--- src/rtl/stack_pkg.sv ---
// stack_pkg -- shared definitions for the stack and its drain controller:
// drain FSM state encoding and the default stack geometry.
package stack_pkg;

  // Default width of one stack entry and log2 of the stack depth.
  localparam int DATA_SIZE_DEF      = 32'sd3;
  localparam int ADDR_SPACE_EXP_DEF = 32'sd2;

  // Drain controller states.
  typedef enum logic [2:0] {
    ST_IDLE    = 3'd0,
    ST_FETCH   = 3'd1,
    ST_PRESENT = 3'd2,
    ST_HOLD    = 3'd3,
    ST_DONE    = 3'd4
  } drain_state_t;

endpackage

--- src/rtl/stack_drain_if.sv ---
// stack_drain_if -- groups the stack-side pop handshake and the downstream
// valid/ready item channel of the drain controller.
// master: the drain controller; slave: the stack plus downstream sink.
interface stack_drain_if
  import stack_pkg::*;
#(
  parameter int DATA_SIZE = DATA_SIZE_DEF
) ();

  logic                 stack_empty;
  logic [DATA_SIZE-1:0] stack_data;
  logic                 stack_pop;
  logic [DATA_SIZE-1:0] out_data;
  logic                 out_valid;
  logic                 out_ready;

  modport master (
    input  stack_empty,
    input  stack_data,
    input  out_ready,
    output stack_pop,
    output out_data,
    output out_valid
  );

  modport slave (
    output stack_empty,
    output stack_data,
    output out_ready,
    input  stack_pop,
    input  out_data,
    input  out_valid
  );

endinterface

--- src/rtl/stack_drain_hold_timer.sv ---
// hold_timer -- countdown that times the idle gap after each accepted item.
// Only built when STACK_DRAIN_HOLD_EN is defined; without it the drain
// controller has no HOLD gap and this module does not exist.
`ifdef STACK_DRAIN_HOLD_EN
module hold_timer #(
  parameter int HOLD_CYCLES = 32'sd100_000_000
) (
  input  logic clk,
  input  logic reset,
  input  logic load,
  input  logic en,
  output logic expired
);

  localparam int CW = (HOLD_CYCLES > 32'sd1) ? $clog2(HOLD_CYCLES) : 32'sd1;
  localparam logic [CW-1:0] LOAD_VAL = CW'(HOLD_CYCLES - 32'sd1);
  localparam logic [CW-1:0] ONE      = CW'(1'b1);
  localparam logic [CW-1:0] ZERO     = CW'(1'b0);

  logic [CW-1:0] remaining;

  // Load on HOLD entry, then count down to zero and stay there.
  always_ff @(posedge clk or negedge reset) begin
    if (!reset) begin
      remaining <= ZERO;
    end else if (load) begin
      remaining <= LOAD_VAL;
    end else if (en && (remaining != ZERO)) begin
      remaining <= remaining - ONE;
    end else begin
      remaining <= remaining;
    end
  end

  assign expired = (remaining == ZERO);

endmodule
`endif

--- src/rtl/stack_drain.sv ---
// stack_drain -- pops a stack one entry at a time and presents each entry on
// a valid/ready channel until the stack is empty or the drain is aborted.
// Optional feature macro: STACK_DRAIN_HOLD_EN adds a HOLD_CYCLES idle gap
// after every accepted item (HOLD state plus hold_timer); without it an
// accepted item leads straight to the next FETCH.
module stack_drain
  import stack_pkg::*;
#(
  parameter int DATA_SIZE      = DATA_SIZE_DEF,
  parameter int ADDR_SPACE_EXP = ADDR_SPACE_EXP_DEF,
  parameter int HOLD_CYCLES    = 32'sd100_000_000
) (
  input  logic                    clk,
  input  logic                    reset,
  input  logic                    start,
  input  logic                    abort,
  stack_drain_if.master           bus,
  output logic                    busy,
  output logic                    done,
  output logic [ADDR_SPACE_EXP:0] count
);

  localparam logic [ADDR_SPACE_EXP:0] DEPTH   = {1'b1, {ADDR_SPACE_EXP{1'b0}}};
  localparam logic [ADDR_SPACE_EXP:0] CNT_ONE = (ADDR_SPACE_EXP + 1)'(1'b1);
  localparam logic [ADDR_SPACE_EXP:0] CNT_ZERO = (ADDR_SPACE_EXP + 1)'(1'b0);

  drain_state_t         state;
  logic [DATA_SIZE-1:0] item_data;
  logic                 item_valid;
  logic                 pop;
  logic                 accept;

  // A pop happens in the FETCH cycle itself, so it follows the live empty
  // flag; abort suppresses it so an aborted drain never removes another item.
  assign pop    = (state == ST_FETCH) && !bus.stack_empty && !abort;
  assign accept = (state == ST_PRESENT) && bus.out_ready && !abort;

  assign bus.stack_pop = pop;
  assign bus.out_data  = item_data;
  assign bus.out_valid = item_valid;

  // HOLD_CYCLES below 1 is not a legal configuration; this empty block only
  // names that constraint.
  if (HOLD_CYCLES < 32'sd1) begin : g_hold_cycles_illegal
  end

`ifdef STACK_DRAIN_HOLD_EN
  localparam drain_state_t AFTER_ACCEPT = ST_HOLD;

  logic hold_en;
  logic hold_expired;

  assign hold_en = (state == ST_HOLD) && !abort;

  hold_timer #(
    .HOLD_CYCLES (HOLD_CYCLES)
  ) u_hold_timer (
    .clk     (clk),
    .reset   (reset),
    .load    (accept),
    .en      (hold_en),
    .expired (hold_expired)
  );
`else
  localparam drain_state_t AFTER_ACCEPT = ST_FETCH;
`endif

  // Drain FSM: state and all registered outputs advance together.
  always_ff @(posedge clk or negedge reset) begin
    if (!reset) begin
      state      <= ST_IDLE;
      item_data  <= {DATA_SIZE{1'b0}};
      item_valid <= 1'b0;
      busy       <= 1'b0;
      done       <= 1'b0;
      count      <= CNT_ZERO;
    end else begin
      done <= 1'b0;
      case (state)
        ST_IDLE: begin
          if (start && !abort) begin
            count <= CNT_ZERO;
            busy  <= 1'b1;
            state <= ST_FETCH;
          end else begin
            state <= ST_IDLE;
          end
        end

        ST_FETCH: begin
          if (abort) begin
            busy  <= 1'b0;
            state <= ST_IDLE;
          end else if (bus.stack_empty) begin
            done  <= 1'b1;
            state <= ST_DONE;
          end else begin
            item_data  <= bus.stack_data;
            item_valid <= 1'b1;
            if (count != DEPTH) begin
              count <= count + CNT_ONE;
            end else begin
              count <= count;
            end
            state <= ST_PRESENT;
          end
        end

        ST_PRESENT: begin
          if (abort) begin
            item_valid <= 1'b0;
            busy       <= 1'b0;
            state      <= ST_IDLE;
          end else if (accept) begin
            item_valid <= 1'b0;
            state      <= AFTER_ACCEPT;
          end else begin
            state <= ST_PRESENT;
          end
        end

`ifdef STACK_DRAIN_HOLD_EN
        ST_HOLD: begin
          if (abort) begin
            busy  <= 1'b0;
            state <= ST_IDLE;
          end else if (hold_expired) begin
            state <= ST_FETCH;
          end else begin
            state <= ST_HOLD;
          end
        end
`endif

        ST_DONE: begin
          busy  <= 1'b0;
          state <= ST_IDLE;
        end

        default: begin
          item_valid <= 1'b0;
          busy       <= 1'b0;
          state      <= ST_IDLE;
        end
      endcase
    end
  end

endmodule

--- src/flat_wrapper.sv ---
// flat-port wrapper written by rule: the top's interface ports become plain ports
module stack_drain_flat import stack_pkg::*;
#(
  parameter int DATA_SIZE      = DATA_SIZE_DEF,
  parameter int ADDR_SPACE_EXP = ADDR_SPACE_EXP_DEF,
  parameter int HOLD_CYCLES    = 32'sd100_000_000
)
  (clk, reset, start, abort, busy, done, count, bus_stack_empty, bus_stack_data, bus_out_ready, bus_stack_pop, bus_out_data, bus_out_valid);
  stack_drain_if #(.DATA_SIZE(DATA_SIZE)) bus_i ();
  input  logic clk;
  input  logic reset;
  input  logic start;
  input  logic abort;
  output logic busy;
  output logic done;
  output logic [ADDR_SPACE_EXP:0] count;
  input wire logic [$bits(bus_i.stack_empty)-1:0] bus_stack_empty;
  input wire logic [$bits(bus_i.stack_data)-1:0] bus_stack_data;
  input wire logic [$bits(bus_i.out_ready)-1:0] bus_out_ready;
  output wire logic [$bits(bus_i.stack_pop)-1:0] bus_stack_pop;
  output wire logic [$bits(bus_i.out_data)-1:0] bus_out_data;
  output wire logic [$bits(bus_i.out_valid)-1:0] bus_out_valid;
  assign bus_i.stack_empty = bus_stack_empty;
  assign bus_i.stack_data = bus_stack_data;
  assign bus_i.out_ready = bus_out_ready;
  assign bus_stack_pop = bus_i.stack_pop;
  assign bus_out_data = bus_i.out_data;
  assign bus_out_valid = bus_i.out_valid;
  stack_drain #(.DATA_SIZE(DATA_SIZE), .ADDR_SPACE_EXP(ADDR_SPACE_EXP), .HOLD_CYCLES(HOLD_CYCLES)) u_core (.clk(clk), .reset(reset), .start(start), .abort(abort), .bus(bus_i), .busy(busy), .done(done), .count(count));
endmodule
--- config.mk ---
export PLATFORM = ihp-sg13g2
export DESIGN_NAME = stack_drain_flat
export DESIGN_NICKNAME = d
export VERILOG_FILES = /design/src/rtl/stack_pkg.sv /design/src/rtl/stack_drain_if.sv /design/src/rtl/stack_drain_hold_timer.sv /design/src/rtl/stack_drain.sv /design/src/flat_wrapper.sv
export SDC_FILE = /design/constraint.sdc
export NUM_CORES = 1
export LEC_CHECK = 0
export ABC_CLOCK_PERIOD_IN_PS = 1700
export BUFFER_PORTS_ARGS = -buffer_cell sg13g2_buf_4
export CAP_MARGIN = 20
export CORE_AREA = 18 18 81 84
export CTS_CLUSTER_SIZE = 7
export DETAILED_ROUTE_END_ITERATION = 16
export DIE_AREA = 0 0 99 102
export GPL_TIMING_DRIVEN = 0
export SLEW_MARGIN = 20
export SYNTH_ARGS = -nofsm -noshare
export SYNTH_HDL_FRONTEND = slang
export SYNTH_SLANG_ARGS = --single-unit
export TNS_END_PERCENT = 10
--- constraint.sdc ---
create_clock -name clk -period 1.7 [get_ports clk]
set_input_delay 0.255 -clock clk [delete_from_list [all_inputs] [get_ports clk]]
set_output_delay 0.255 -clock clk [all_outputs]
set_load 0.01 [all_outputs]
--- ihp-sg13g2_excerpts/config.mk ---
# Excerpt of ihp-sg13g2/config.mk
# The design's config.mk overrides what is set with ?=.
export DONT_USE_CELLS += \
sg13g2_lgcp_1 \
sg13g2_sighold \
sg13g2_slgcp_1 \
sg13g2_dfrbp_2
export CORE_MARGIN ?= 17.5
export PLACE_DENSITY ?= 0.65
export MIN_ROUTING_LAYER    ?= Metal2
export MAX_ROUTING_LAYER    ?= Metal5
--- ihp-sg13g2_excerpts/tech.lef ---
# Excerpt of ihp-sg13g2/lef/sg13g2_tech.lef
LAYER Metal2
  TYPE ROUTING ;
  DIRECTION VERTICAL ;
  PITCH 0.48 ;
  WIDTH 0.20 ;
END Metal2
LAYER Metal3
  TYPE ROUTING ;
  DIRECTION HORIZONTAL ;
  PITCH 0.42 ;
  WIDTH 0.20 ;
END Metal3
LAYER Metal4
  TYPE ROUTING ;
  DIRECTION VERTICAL ;
  PITCH 0.48 ;
  WIDTH 0.20 ;
END Metal4
LAYER Metal5
  TYPE ROUTING ;
  DIRECTION HORIZONTAL ;
  PITCH 0.42 ;
  WIDTH 0.20 ;
END Metal5
# Excerpt of ihp-sg13g2/lef/sg13g2_stdcell.lef
SITE CoreSite
  CLASS CORE ;
  SIZE 0.48 BY 3.78 ;
END CoreSite
--- ihp-sg13g2_excerpts/setRC.tcl ---
# Excerpt of ihp-sg13g2/setRC.tcl
# kohm/um and pF/um, for estimates until the routed wires are extracted.
set_layer_rc -layer Metal2 -resistance 2.53519E-03 -capacitance 1.69121E-04
set_layer_rc -layer Metal3 -resistance 1.54329E-03 -capacitance 1.82832E-04
set_layer_rc -layer Metal4 -resistance 6.31424E-04 -capacitance 1.66454E-04
set_layer_rc -layer Metal5 -resistance 6.84051E-04 -capacitance 8.57431E-05
set_wire_rc -signal -resistance 2.07259E-03 -capacitance 1.73072E-04
set_wire_rc -clock -resistance 2.48603E-03 -capacitance 1.44812E-04
--- ihp-sg13g2_excerpts/cells.lib ---
/* Parts of the Liberty data used for synthesis and timing (excerpt, values as in the source). It
   holds, for a selection of cell families, the type with the most instances after synthesis of run
   1. It also covers part of the worst setup path after synthesis of run 1. Some of that path's arcs
   have their delay table, with only the index points near the path's slews and loads. Of an arc's
   conditions, only those that set its delay on the path are kept. Other cells, attributes and
   tables are omitted. */
/* ihp-sg13g2/lib/sg13g2_stdcell_typ_1p20V_25C.lib */
library (sg13g2_stdcell_typ_1p20V_25C) {
  delay_model : table_lookup;
  capacitive_load_unit (1,pf);
  leakage_power_unit : "1pW";
  time_unit : "1ns";
  voltage_unit : "1V";
  nom_temperature : 25;
  nom_voltage : 1.2;
  operating_conditions (sg13g2_stdcell_typ_1p20V_25C) {
    process : 1;
    temperature : 25;
    voltage : 1.2;
  }
  lu_table_template (TIMING_DELAY_7x7ds1) {
    variable_1 : input_net_transition;
    variable_2 : total_output_net_capacitance;
  }
  cell (sg13g2_buf_4) {
    area : 14.5152;
    pin (X) {
      direction : "output";
      function : "A";
      timing () {
        related_pin : "A";
        timing_sense : positive_unate;
        timing_type : combinational;
        cell_fall (TIMING_DELAY_7x7ds1) {
          index_1 ("0.0186, 0.0966");
          index_2 ("0.001, 0.0936");
          values ( \
            "0.0624446, 0.126646", \
            "0.0998451, 0.165055" \
          );
        }
      }
    }
    pin (A) {
      direction : "input";
      capacitance : 0.00370215;
    }
  }
  cell (sg13g2_dfrbpq_1) {
    area : 48.9888;
    cell_leakage_power : 510.516;
    pin (Q) {
      direction : "output";
      function : "IQ";
    }
    pin (CLK) {
      direction : "input";
      capacitance : 0.00276968;
    }
    pin (D) {
      direction : "input";
      capacitance : 0.00141962;
    }
    pin (RESET_B) {
      direction : "input";
      capacitance : 0.00508666;
    }
    ff (IQ,IQN) {
      clear : "RESET_B'";
      clocked_on : "CLK";
      next_state : "D";
    }
  }
  cell (sg13g2_mux2_1) {
    area : 18.144;
    pin (X) {
      direction : "output";
      function : "(!S*A0)+(S*A1)";
      timing () {
        related_pin : "S";
        timing_sense : negative_unate;
        timing_type : combinational;
        when : "(A0 * !A1)";
        cell_fall (TIMING_DELAY_7x7ds1) {
          index_1 ("0.174, 0.3294");
          index_2 ("0.001, 0.0234, 0.039");
          values ( \
            "0.193266, 0.259153, 0.295551", \
            "0.223782, 0.289763, 0.326061" \
          );
        }
      }
    }
    pin (A0) {
      direction : "input";
      capacitance : 0.00278055;
    }
    pin (A1) {
      direction : "input";
      capacitance : 0.00288461;
    }
    pin (S) {
      direction : "input";
      capacitance : 0.00505031;
    }
  }
  cell (sg13g2_nand2b_1) {
    area : 9.072;
    cell_leakage_power : 128.618;
    pin (Y) {
      direction : "output";
      function : "!(!A_N*B)";
    }
    pin (A_N) {
      direction : "input";
      capacitance : 0.00224218;
    }
    pin (B) {
      direction : "input";
      capacitance : 0.00302537;
    }
  }
  cell (sg13g2_nor2_1) {
    area : 7.2576;
    cell_leakage_power : 82.9235;
    pin (Y) {
      direction : "output";
      function : "!(A+B)";
    }
    pin (A) {
      direction : "input";
      capacitance : 0.00304068;
    }
    pin (B) {
      direction : "input";
      capacitance : 0.00291906;
    }
  }
  cell (sg13g2_nor3_2) {
    area : 16.3296;
    pin (Y) {
      direction : "output";
      function : "!(A+B+C)";
      timing () {
        related_pin : "B";
        timing_sense : negative_unate;
        timing_type : combinational;
        cell_rise (TIMING_DELAY_7x7ds1) {
          index_1 ("0.0186, 0.0966");
          index_2 ("0.001, 0.0468");
          values ( \
            "0.0646975, 0.269395", \
            "0.0892436, 0.298488" \
          );
        }
      }
    }
    pin (A) {
      direction : "input";
      capacitance : 0.00575969;
    }
    pin (B) {
      direction : "input";
      capacitance : 0.0057518;
    }
    pin (C) {
      direction : "input";
      capacitance : 0.00557185;
    }
  }
  cell (sg13g2_or2_1) {
    area : 9.072;
    pin (X) {
      direction : "output";
      function : "(A+B)";
      timing () {
        related_pin : "A";
        timing_sense : positive_unate;
        timing_type : combinational;
        cell_fall (TIMING_DELAY_7x7ds1) {
          index_1 ("0.0186, 0.0966");
          index_2 ("0.001, 0.0234");
          values ( \
            "0.0927283, 0.157376", \
            "0.122088, 0.187558" \
          );
        }
      }
    }
    pin (A) {
      direction : "input";
      capacitance : 0.00246875;
    }
    pin (B) {
      direction : "input";
      capacitance : 0.00229712;
    }
  }
}
After elaboration in Yosys (flattened, before gate mapping)
Index checks and enable logic that the tools add are counted.
Word-level totals
  bits in registers: 12
  output and inout port bits: 10
  word-level logic and storage cells: 57
Cells by class
  add/subtract/negate cells: 1
  equality and inequality tests: 10
  muxes and demuxes: 22
  bitwise operators: 3
  reductions and logical operators: 15
Operators by type and width (count)
  2-to-1 mux 3 bit: 7
  2-to-1 mux 1 bit: 10
  one-hot mux 3 bit (3 select lines): 1
  inequality test 2 bit (second input constant): 3
  one-hot mux 3 bit (2 select lines): 1
  logical AND 1 bit: 5
  AND reduction 5 bit: 1
  inequality test 2 x 1 -> 1 bit (second input constant): 2
  AND reduction 4 bit: 1
  OR reduction 2 bit: 2
  adder 3 x 1 -> 3 bit (second input constant): 1
  == test 3 x 1 -> 1 bit (second input constant): 1
  == test 3 x 2 -> 1 bit (second input constant): 1
  == test 3 bit (second input constant): 1
  logical NOT 3 bit: 1
  inequality test 3 x 2 -> 1 bit (second input constant): 1
  inequality test 3 bit (second input constant): 1
  inverter 1 bit: 3
  one-hot mux 1 bit (3 select lines): 1
  AND reduction 3 bit: 1
  logical NOT 1 bit: 2
  2-to-1 mux 2 bit: 1
  one-hot mux 1 bit (2 select lines): 1
  AND reduction 2 bit: 1
  nonzero test 2 bit: 1

Longest topological paths before layout
Gate-level depths: netlist of run 1.
  depth after elaboration: 6
  depth in mapped cells: 5

Worst setup path after synthesis of run 1
No wires, ideal clock.
  kind: input to register
  start point: in abort
  end point: reg u_core.item_data[0], in the netlist u_core.bus.out_data[0]
  library setup time: 0.122 ns
  data arrival time: 0.816 ns
  slack: 0.762 ns
  stages on the path: 4
  path through: or2_1 -> buf_4 -> nor3_2 -> mux2_1
Between the ends
  word-level cells in the longest chain between the ends: 2
RTL lines
  start: declaration: RTL line flat_wrapper.sv:13  | input logic abort;
  inverter 1 bit (no line)
  AND reduction 3 bit (no line)
  end signal: assignment: RTL line stack_drain.sv:72  | item_data <= {DATA_SIZE{1'b0}};
  end signal: assignment: RTL line stack_drain.sv:98  | item_data <= bus.stack_data;
  end: declaration: RTL line stack_drain.sv:28  | logic [DATA_SIZE-1:0] item_data;
Every way passes these cells.
A chain may end at the register's enable or synchronous reset.

Worst setup path after layout of run 1
  start point: reg u_core.state[0]
  end point: out bus_stack_pop
Between the ends
  word-level cells in the longest chain between the ends: 3
RTL lines
  start: declaration: RTL line stack_drain.sv:27  | drain_state_t state;
  start signal: assignment: RTL line stack_drain.sv:71  | state <= ST_IDLE;
  start signal: assignment: RTL line stack_drain.sv:84  | state <= ST_FETCH;
  start signal: assignment: RTL line stack_drain.sv:86  | state <= ST_IDLE;
  == test 3 x 1 -> 1 bit: RTL line stack_drain.sv:35  | assign pop = (state == ST_FETCH) && !bus.stack_empty && !abort;
  logical AND 1 bit (2 in series): RTL line stack_drain.sv:35
  end: declaration: RTL line flat_wrapper.sv:20  | output wire logic [$bits(bus_i.stack_pop)-1:0] bus_stack_pop;
Every way passes these cells.

Cells and area after synthesis of run 1, for the excerpt's cell types
Cells by type
  dfrbpq_1: count 11, total area 538.9 um2
  nand2b_1: count 8, total area 72.6 um2
  nor2_1: count 7, total area 50.8 um2
  mux2_1: count 4, total area 72.6 um2
  nor3_2: count 1, total area 16.3 um2
  buf_4: count 1, total area 14.5 um2
  or2_1: count 1, total area 9.1 um2
  types not in the excerpt (11): count 23, total area 212.3 um2
  total: count 56, total area 987.0 um2

Worst setup path after synthesis of run 1, arc by arc
No wires, ideal clock.
Launch
  kind: input to register
  arrival at the input port: 0.2550 ns
Arc by arc
  or2_1: pins A -> X, edge in and out fall -> fall, input slew 0.0000 ns, fanout 1, load capacitance 0.0036 pF, arc delay 0.0930 ns
  buf_4: pins A -> X, edge in and out fall -> fall, input slew 0.0305 ns, fanout 5, load capacitance 0.0177 pF, arc delay 0.0798 ns
  nor3_2: pins B -> Y, edge in and out fall -> rise, input slew 0.0290 ns, fanout 5, load capacitance 0.0276 pF, arc delay 0.1870 ns
  mux2_1: pins S -> X, edge in and out rise -> fall, input slew 0.2096 ns, fanout 1, load capacitance 0.0014 pF, arc delay 0.2015 ns
End of the path
  data arrival time: 0.8164 ns
  required time: 1.5782 ns
  slack: 0.7618 ns

==> metrics.cfg, run 1 <==
[placement]
portBuffers = 18
place.gp.congestion = 0.474
dpl_cell_area_um2 = 1260
hpwl_mm = 1.52

[synthesis]
yosysUniqueCellTypes = 18
synthesis.instances = 56
avgSynthCellArea_um2 = 17.6
syn_area_um2 = 987
synth_largest_area_cell = dfrbpq_1
yosys_warnings = 1
synth.top_cell.area_share_pct = 54.6
synth_area_leaders = dfrbpq_1, mux2_1, nand2b_1
ys_ff_latch = 11
synth-seq-area-share_pct = 54.6
synth_nets = 65

[sta]
finalCritPeriodShare_pct = 73.3
finClkSkew_ns = 0.00256
hold_viol = 0
slew_headroom_pct = 90.8
fmaxAchievable_ghz = 0.803
worstMarginPinSlew_ns = 0.232
finalCriticalPeriod_ns = 1.25
finalSetupTns_ns = 0
rsz0062_at_grt = no
drv_slew = 0
setup_viol = 0
hold_ws_ns = 0.243
drv_fanout = 0

[pwr]
leakage_nw = 175
peakVddDrop_mv = 1.73
power_density_nw_per_um2 = 528

[clock_tree]
cts_max_level = 1
cts_buffer_depth = 2
clkLatencyLatePin_ns = 0.16
cts_tree = built
cts_made_buffers = 3
clk_pin_slew_ns = 0.06
clockRootBuffer = buf_2
cts-resized-gates = 0
post-cts-setup-buffer-count = 0
cts_sinks = 11
postCtsHoldBufs = 0

[worst_setup_path]
r2r_end = u_core.count[1]
worst-setup-path-type = reg2out
critPathCaptureType = primary output
reg2reg_depth = 5
worst_ep_required_time_ns = 1.44
cp_max_fo = 8
worstSetupStartpointType = register
crit_arrival_ns = 0.99
setup.worst_path.start = u_core.state[0]
r2r_start = u_core.state[0]
r2r_setup_slack_ns = 0.70

[worst_hold_path]
hold_path_end = u_core.done
hp-class = in2reg
holdPathStages = 3
min_from = bus_stack_empty

[drt]
drt_iter0_markers = 38
route.detailed.drc = 0
drtPass1Iterations = 4
num_vias = 428
drt-vias-per-instance = 5.35
wl_per_cell_um = 23.3
wirelength_mm = 1.86
ant_nets = 0

[flow_run]
timing.max_cap.violations = 0

[global_routing]
grt_max_degree = 9
grt_overflow_total = 0
grt_pass1_vias = 480
antenna_found_initial = 0
grt_usage_pct = 3.01
grt_pass1_wl_mm = 3.15

[floorplan]
core-area_um2 = 4010
initial_core_util_pct = 24.6
pin_count = 19
die_h_um = 102
die_w_um = 99
tap_cells = 0
dieArea_um2 = 10100
rows = 17

[finish]
seqCellArea_um2 = 539
drive_gt1_share_pct = 31.3
synthToLayoutAreaGrowth_pct = 31.2
post-route-util_pct = 32.3
stdcell_area_um2 = 1300
multi_input_area_um2 = 417
nets = 90
n_antenna_cell = 0
mostFrequentLayoutCell = buf_4
fill_cells = 276
mostFrequentLayoutCells = buf_4, dfrbpq_1, nand2b_1, nor2_1, a21oi_1

[run_status]
status = completed

[final cells by class]
class                      instances  share of cell area, %
sequential                        11                   41.6
multi-input combinational         41                   32.2
timing repair buffer              20                   21.3
clock buffer                       3                   2.10
inverter                           3                   1.26
buffer                             1                   1.12
clock inverter                     1                  0.420
[where the power goes]
part	internal, mW	total (mW)	switching [mW]
sequential	0.417	0.448	0.0310
clock	0.0370	0.0887	0.0516
combinational	0.0930	0.148	0.0547
[state kept, by name (all words and copies together), names as in the netlist]
name and flops:
u_core.bus.out_data 3, u_core.count 3, u_core.state 2, u_core.bus.out_valid 1, u_core.busy 1, u_core.done 1
[cell families after synthesis]
kind of cell / after synthesis / synth area share [%]
compound gates: 9 / 9.19
buf+inv: 4 / 3.13
flops: 11 / 54.6
mux: 4 / 7.35
simple gates: 28 / 25.7
[worst max-delay path, cell delays in order (launching register included)]
cell,delay [ns]
dfrbpq_1,0.19
buf_1,0.15
nand2b_1,0.13
nor3_2,0.20
buf_4,0.16
[how the worst max path moves through the flow]
stage,slack (ns),endpoint
floorplan,0.76,u_core.bus.out_data[0]
global placement,0.57,bus_stack_pop
detailed placement,0.57,bus_stack_pop
CTS,0.42,bus_stack_pop
global route,0.32,bus_stack_pop
finish,0.45,bus_stack_pop
[routing by layer]
metal	GRT usage [%]	vias up	wire, µm
Metal5	0	-	0
Metal3	5.02	2	857
Metal4	0	0	5
Metal1	-	246	-
Metal2	7.24	180	999
[metrics by stage]
stage / setup slack [ns] / power [mW] / cells
after detailed placement: 0.575 / 0.605 / 76
after global placement: 0.569 / 0.597 / 74
after global routing: 0.315 / 0.725 / 80
after floorplan: 0.762 / 0.510 / 56
after CTS: 0.421 / 0.693 / 80
final: 0.454 / 0.684 / 80
[cell usage after synthesis]
| cell type | instances |
|---|---|
| a21oi_2 | 1 |
| nor3_2 | 1 |
| or3_2 | 1 |
| nor2b_1 | 2 |
| nand2b_1 | 8 |
| inv_1 | 3 |
| nand3_1 | 3 |
| dfrbpq_1 | 11 |
| nor3_1 | 3 |
| buf_4 | 1 |
| a21oi_1 | 5 |
| mux2_1 | 4 |
| a21o_1 | 1 |
| nand2_1 | 1 |
| o21ai_1 | 2 |
| or2_1 | 1 |
| nand4_1 | 1 |
| nor2_1 | 7 |
No activity file was read; power rests on OpenSTA's default activity.
==> run 2, diff against run 1 <==
- ABC_CLOCK_PERIOD_IN_PS: 1700 -> 1200
- clock period: 1.7 -> 1.2 ns (I/O delays scaled with it)
==> run 2 against run 1 <==
Effect of this change: routed wire length rose by 1.5%; setup slack got worse by 0.33 ns; cell area rose by 1.1%; global-route usage barely moved; via count rose by 2.8%; sequential share of layout area fell by 0.46 points; critical path type unchanged; largest cell class unchanged; largest power group unchanged.
==> metrics.cfg, run 2 (synthesis results as in run 1) <==
[run_status]
status = completed

[worst_setup_path]
critPathCaptureType = primary output
r2r_start = u_core.state[0]
crit_arrival_ns = 0.90
cpPeakStageDelay_ns = 0.19
critical-path-top-delay-family = buffers and inverters
cp_max_fo = 8
r2r_setup_slack_ns = 0.16
cp_slowest_cell = dfrbpq_1
worstSetupStartpointType = register
worst_ep_required_time_ns = 1.02
r2r_end = u_core.bus.out_data[0]
reg2reg_depth = 5
crit_buf_inv = 2
worst-setup-path-type = reg2out
cp_cell_sequence = buf_1 > nand2b_1 > nor3_2 > buf_4

[global_routing]
grt_max_degree = 9
antenna_found_initial = 0
grt_pass1_vias = 484
grt_usage_pct = 3.04
grt_overflow_total = 0
grt_pass1_wl_mm = 3.16

[clock_tree]
cts-resized-gates = 0
clk_pin_slew_ns = 0.06
clockRootBuffer = buf_2
cts_buffer_depth = 2
cts_made_buffers = 3
postCtsHoldBufs = 0
clkLatencyLatePin_ns = 0.16
cts_sinks = 11
cts_tree = built
cts_max_level = 1

[worst_hold_path]
min_from = bus_stack_empty
hold_path_end = u_core.done
hp-class = in2reg
holdPathStages = 3

[pwr]
leakage_nw = 174
power_density_nw_per_um2 = 741
peakVddDrop_mv = 2.48

[drt]
drtPass1Iterations = 4
drt_iter0_markers = 23
num_vias = 440
ant_nets = 0
route.detailed.drc = 0
wl_per_cell_um = 23.0
wirelength_mm = 1.89
drt-vias-per-instance = 5.37

[sta]
worstMarginPinSlew_ns = 0.232
finalCritPeriodShare_pct = 89.8
setup_ws_ns = 0.122
setup_viol = 0
hold_ws_ns = 0.166
fmaxAchievable_ghz = 0.928
finalSetupTns_ns = 0
drv_slew = 0
rsz0062_at_grt = no
finalCriticalPeriod_ns = 1.08
slew_headroom_pct = 90.8
drv_fanout = 0
finClkSkew_ns = 0.00309
hold_viol = 0

[floorplan]
core-area_um2 = 4010
dieArea_um2 = 10100
die_h_um = 102
initial_core_util_pct = 24.6
pin_count = 19
rows = 17
die_w_um = 99
tap_cells = 0

[finish]
drive_gt1_share_pct = 30.5
n_antenna_cell = 0
synthToLayoutAreaGrowth_pct = 32.7
nets = 92
mostFrequentLayoutCell = buf_4
instances_no_fill = 82
mostFrequentLayoutCells = buf_4, dfrbpq_1, nand2b_1, nor2_1, a21oi_1

[placement]
dp_worst_setup_slack_ns = 0.199
place.gp.congestion = 0.474
portBuffers = 18
dp.cells = 76
hpwl_mm = 1.52

[flow_run]
timing.max_cap.violations = 0

-- run 2: cell count changes in the layout (fill, tap and decap cells not counted) --
| cell | before | now |
|---|---|---|
| buf_1 | 2 | 4 |
-- run 2: timing repair --
item	in CTS	in global routing
endpoints found under the setup margin	1	1
setup buffers	1	1
pin swaps	1	0
endpoints found under the hold margin	0	0
-- run 2: report_power, final --
part / switching (mW) / internal (mW)
Combinational: 0.0780 / 0.133
Sequential: 0.0440 / 0.590
Clock: 0.0736 / 0.0524
Total: 0.196 / 0.776
-- run 2: metrics by stage --
stage	power (mW)	area [µm²]	utilization (%)
after floorplan	0.723	987	-
after global placement	0.846	1250	31.1
after detailed placement	0.857	1260	31.5
after CTS	0.983	1300	32.5
after global routing	1.03	1310	32.7
final	0.971	1310	32.7
-- run 2: worst max path at each step --
stage	startpoint	to	slack [ns]	depth (start not counted)
6_report	u_core.state[0]	bus_stack_pop	0.12	4
3_5_place_dp	u_core.state[0]	bus_stack_pop	0.20	4
5_1_grt	u_core.state[0]	bus_stack_pop	0.002	4
4_1_cts	u_core.state[0]	bus_stack_pop	0.09	4
3_3_place_gp	abort	bus_stack_pop	0.22	5
2_1_floorplan	u_core.done	u_core.bus.out_data[0]	0.30	4
-- run 2: cell type report --
| cell class | instances | area (µm²) |
|---|---|---|
| sequential | 11 | 539 |
| fill | 274 | 2700 |
| multi-input combinational | 41 | 417 |
| clock inverter | 1 | 5.44 |
| timing repair buffer | 22 | 290 |
| buffer | 1 | 14.5 |
| inverter | 3 | 16.3 |
| clock buffer | 3 | 27.2 |
-- run 2: tightest hold or removal path, cell delays in order --
cell and delay, ns:
buf_4 0.06, inv_1 0.03, nor3_1 0.03
-- run 2: metal layers --
layer	track usage, %	vias to the layer above	routed length, µm
Metal5	0	-	0
Metal3	5.05	4	869
Metal2	7.29	185	1010
Metal4	0	0	7
Metal1	-	251	-
==> run 3, diff against run 2 <==
- SYNTH_HIERARCHICAL: not set -> 1
==> run 3 against run 2 <==
Effect of this change: area after synthesis is 5.3% higher; die area stayed put; global-route usage fell by 0.063 points; synthesized cell count rose by 7.1%; clock power increased by 6%; worst hold slack got worse by 0.0031 ns; register-to-register slack about the same; first-iteration DRC count shrank 35%; utilization grew 0.95 points; largest power group unchanged.
==> metrics.cfg, run 3 <==
[drt]
wirelength_mm = 2.06
ant_nets = 0
drt_iter0_markers = 15
num_vias = 474
route.detailed.drc = 0
wl_per_cell_um = 24.6
drtPass1Iterations = 3
wl_metal4_um = 7
wl_metal3_mm = 1.08
drt-vias-per-instance = 5.64
wl_metal2_um = 976

[synthesis]
synth_nets = 69
avgSynthCellArea_um2 = 17.3
synth_area_leaders = dfrbpq_1, mux2_1, nand3_1
yosys.cell_count.top_type = dfrbpq_1
synth_commonest_cells = dfrbpq_1, nand2_1, nand3_1
synth_largest_area_cell = dfrbpq_1
yosysUniqueCellTypes = 24
synth-seq-area-share_pct = 51.8
synthesis.instances = 60
synth.top_cell.area_share_pct = 51.8
yosys_warnings = 4
ys.flop_type = dfrbpq_1
ys_ff_latch = 11
syn_area_um2 = 1040

[floorplan]
die_w_um = 99
rows = 17
tap_cells = 0
die_h_um = 102
dieArea_um2 = 10100
initial_core_util_pct = 25.9
pin_count = 19
core-area_um2 = 4010

[global_routing]
grt_pass1_vias = 513
grt_usage_pct = 2.97
grt_pass1_wl_mm = 3.20
grt_max_degree = 9
antenna_found_initial = 0
grt_overflow_total = 0

[worst_setup_path]
crit_arrival_ns = 0.88
cp_max_fo = 7
worstSetupStartpointType = register
critPathCaptureType = primary output
worst_ep_required_time_ns = 1.02
worst-setup-path-type = reg2out

[clock_tree]
cts_tree = built
clkLatencyLatePin_ns = 0.17
cts_made_buffers = 3
postCtsHoldBufs = 0
clockRootBuffer = buf_2
post-cts-setup-buffer-count = 0
cts_buffer_depth = 2
clk_pin_slew_ns = 0.07
cts_max_level = 1
cts-resized-gates = 0
cts_sinks = 11

[pwr]
leakage_nw = 173
power_uw = 909
peakVddDrop_mv = 3.47
power_density_nw_per_um2 = 674

[placement]
place.gp.congestion = 0.532
dpl_cell_area_um2 = 1320
hpwl_mm = 1.62
portBuffers = 18
dp_worst_setup_slack_ns = 0.214

[sta]
finalSetupTns_ns = 0
fmaxAchievable_ghz = 0.943
rsz0062_at_grt = no
drv_fanout = 0
finClkSkew_ns = 0.00878
finalCriticalPeriod_ns = 1.06
slew_headroom_pct = 90.6
setup_viol = 0
worstMarginPinSlew_ns = 0.236
finalCritPeriodShare_pct = 88.4
drv_slew = 0
hold_ws_ns = 0.163
hold_viol = 0
setup_ws_ns = 0.140

[worst_hold_path]
hp-class = in2reg

[finish]
synthToLayoutAreaGrowth_pct = 29.7
n_antenna_cell = 0
mostFrequentLayoutCell = buf_4
nets = 94
fill_cells = 267
drive_gt1_share_pct = 31.0
stdcell_area_um2 = 1350
mostFrequentLayoutCells = buf_4, dfrbpq_1, nand2_1, nand3_1, inv_1

[run_status]
status = completed

[flow_run]
timing.max_cap.violations = 0

-- run 3: changes by cell type after synthesis, sizes merged, moves of 2 or more --
cell	previous run	this run
a21oi	6	2
nand2b	8	2
nand3	3	6
o21ai	2	4
nand2	1	7
nor2b	2	4
nor2	7	2
-- run 3: area by class of cell --
type	instances	area, µm²	share of cell area, %
Clock inverter	1	5.44	0.404
Buffer	1	23.6	1.75
Clock buffer	3	27.2	2.02
Inverter	4	21.8	1.62
Multi-Input combinational cell	44	455	33.8
Sequential cell	11	539	40.0
Timing Repair Buffer	20	276	20.5
-- run 3: cells by family after synthesis --
family                 share of synthesized area (%)
AOI/OAI and AO/OA                               7.50
and+or+nand+nor                                 29.3
buffers and inverters                           4.36
DFF                                             51.8
muxes                                           6.98
-- run 3: per-layer routing --
layer	up-vias	part of all wire (%)	track usage (%)
Metal5	-	0	0
Metal1	266	-	-
Metal2	206	47	5.83
Metal4	0	0.34	0
Metal3	2	52	5.98
-- run 3: where the power goes --
group	internal (mW)	switching [mW]
clock	0.0527	0.0809
sequential	0.566	0.0295
combinational	0.110	0.0693
-- run 3: worst max-delay path: stages (launching register included) --
cell,delay [ns]
dfrbpq_1,0.27
nor3_2,0.16
nand2_2,0.14
inv_1,0.06
buf_4,0.09
-- run 3: metrics by stage --
stage | utilization [%] | instances
5_1_grt | 33.6 | 84
3_3_place_gp | 32.4 | 78
6_report | 33.6 | 84
3_5_place_dp | 32.8 | 80
4_1_cts | 33.6 | 84
2_1_floorplan | - | 60
-- run 3: worst paths after layout --
kind                                         from                endpoint  cells after the start  slack (ns)
max                                   u_core/done           bus_stack_pop                      4        0.14
min                               bus_stack_empty             u_core/done                      3        0.16
max reg2reg                       u_core/state[0]         u_core/count[1]                      6        0.17
min reg2reg                u_core/bus.out_data[2]  u_core/bus.out_data[2]                      1        0.33
max in group asynchronous                   reset  u_core/bus.out_data[1]                      2        0.69
min in group asynchronous                   reset             u_core/done                      1        0.20
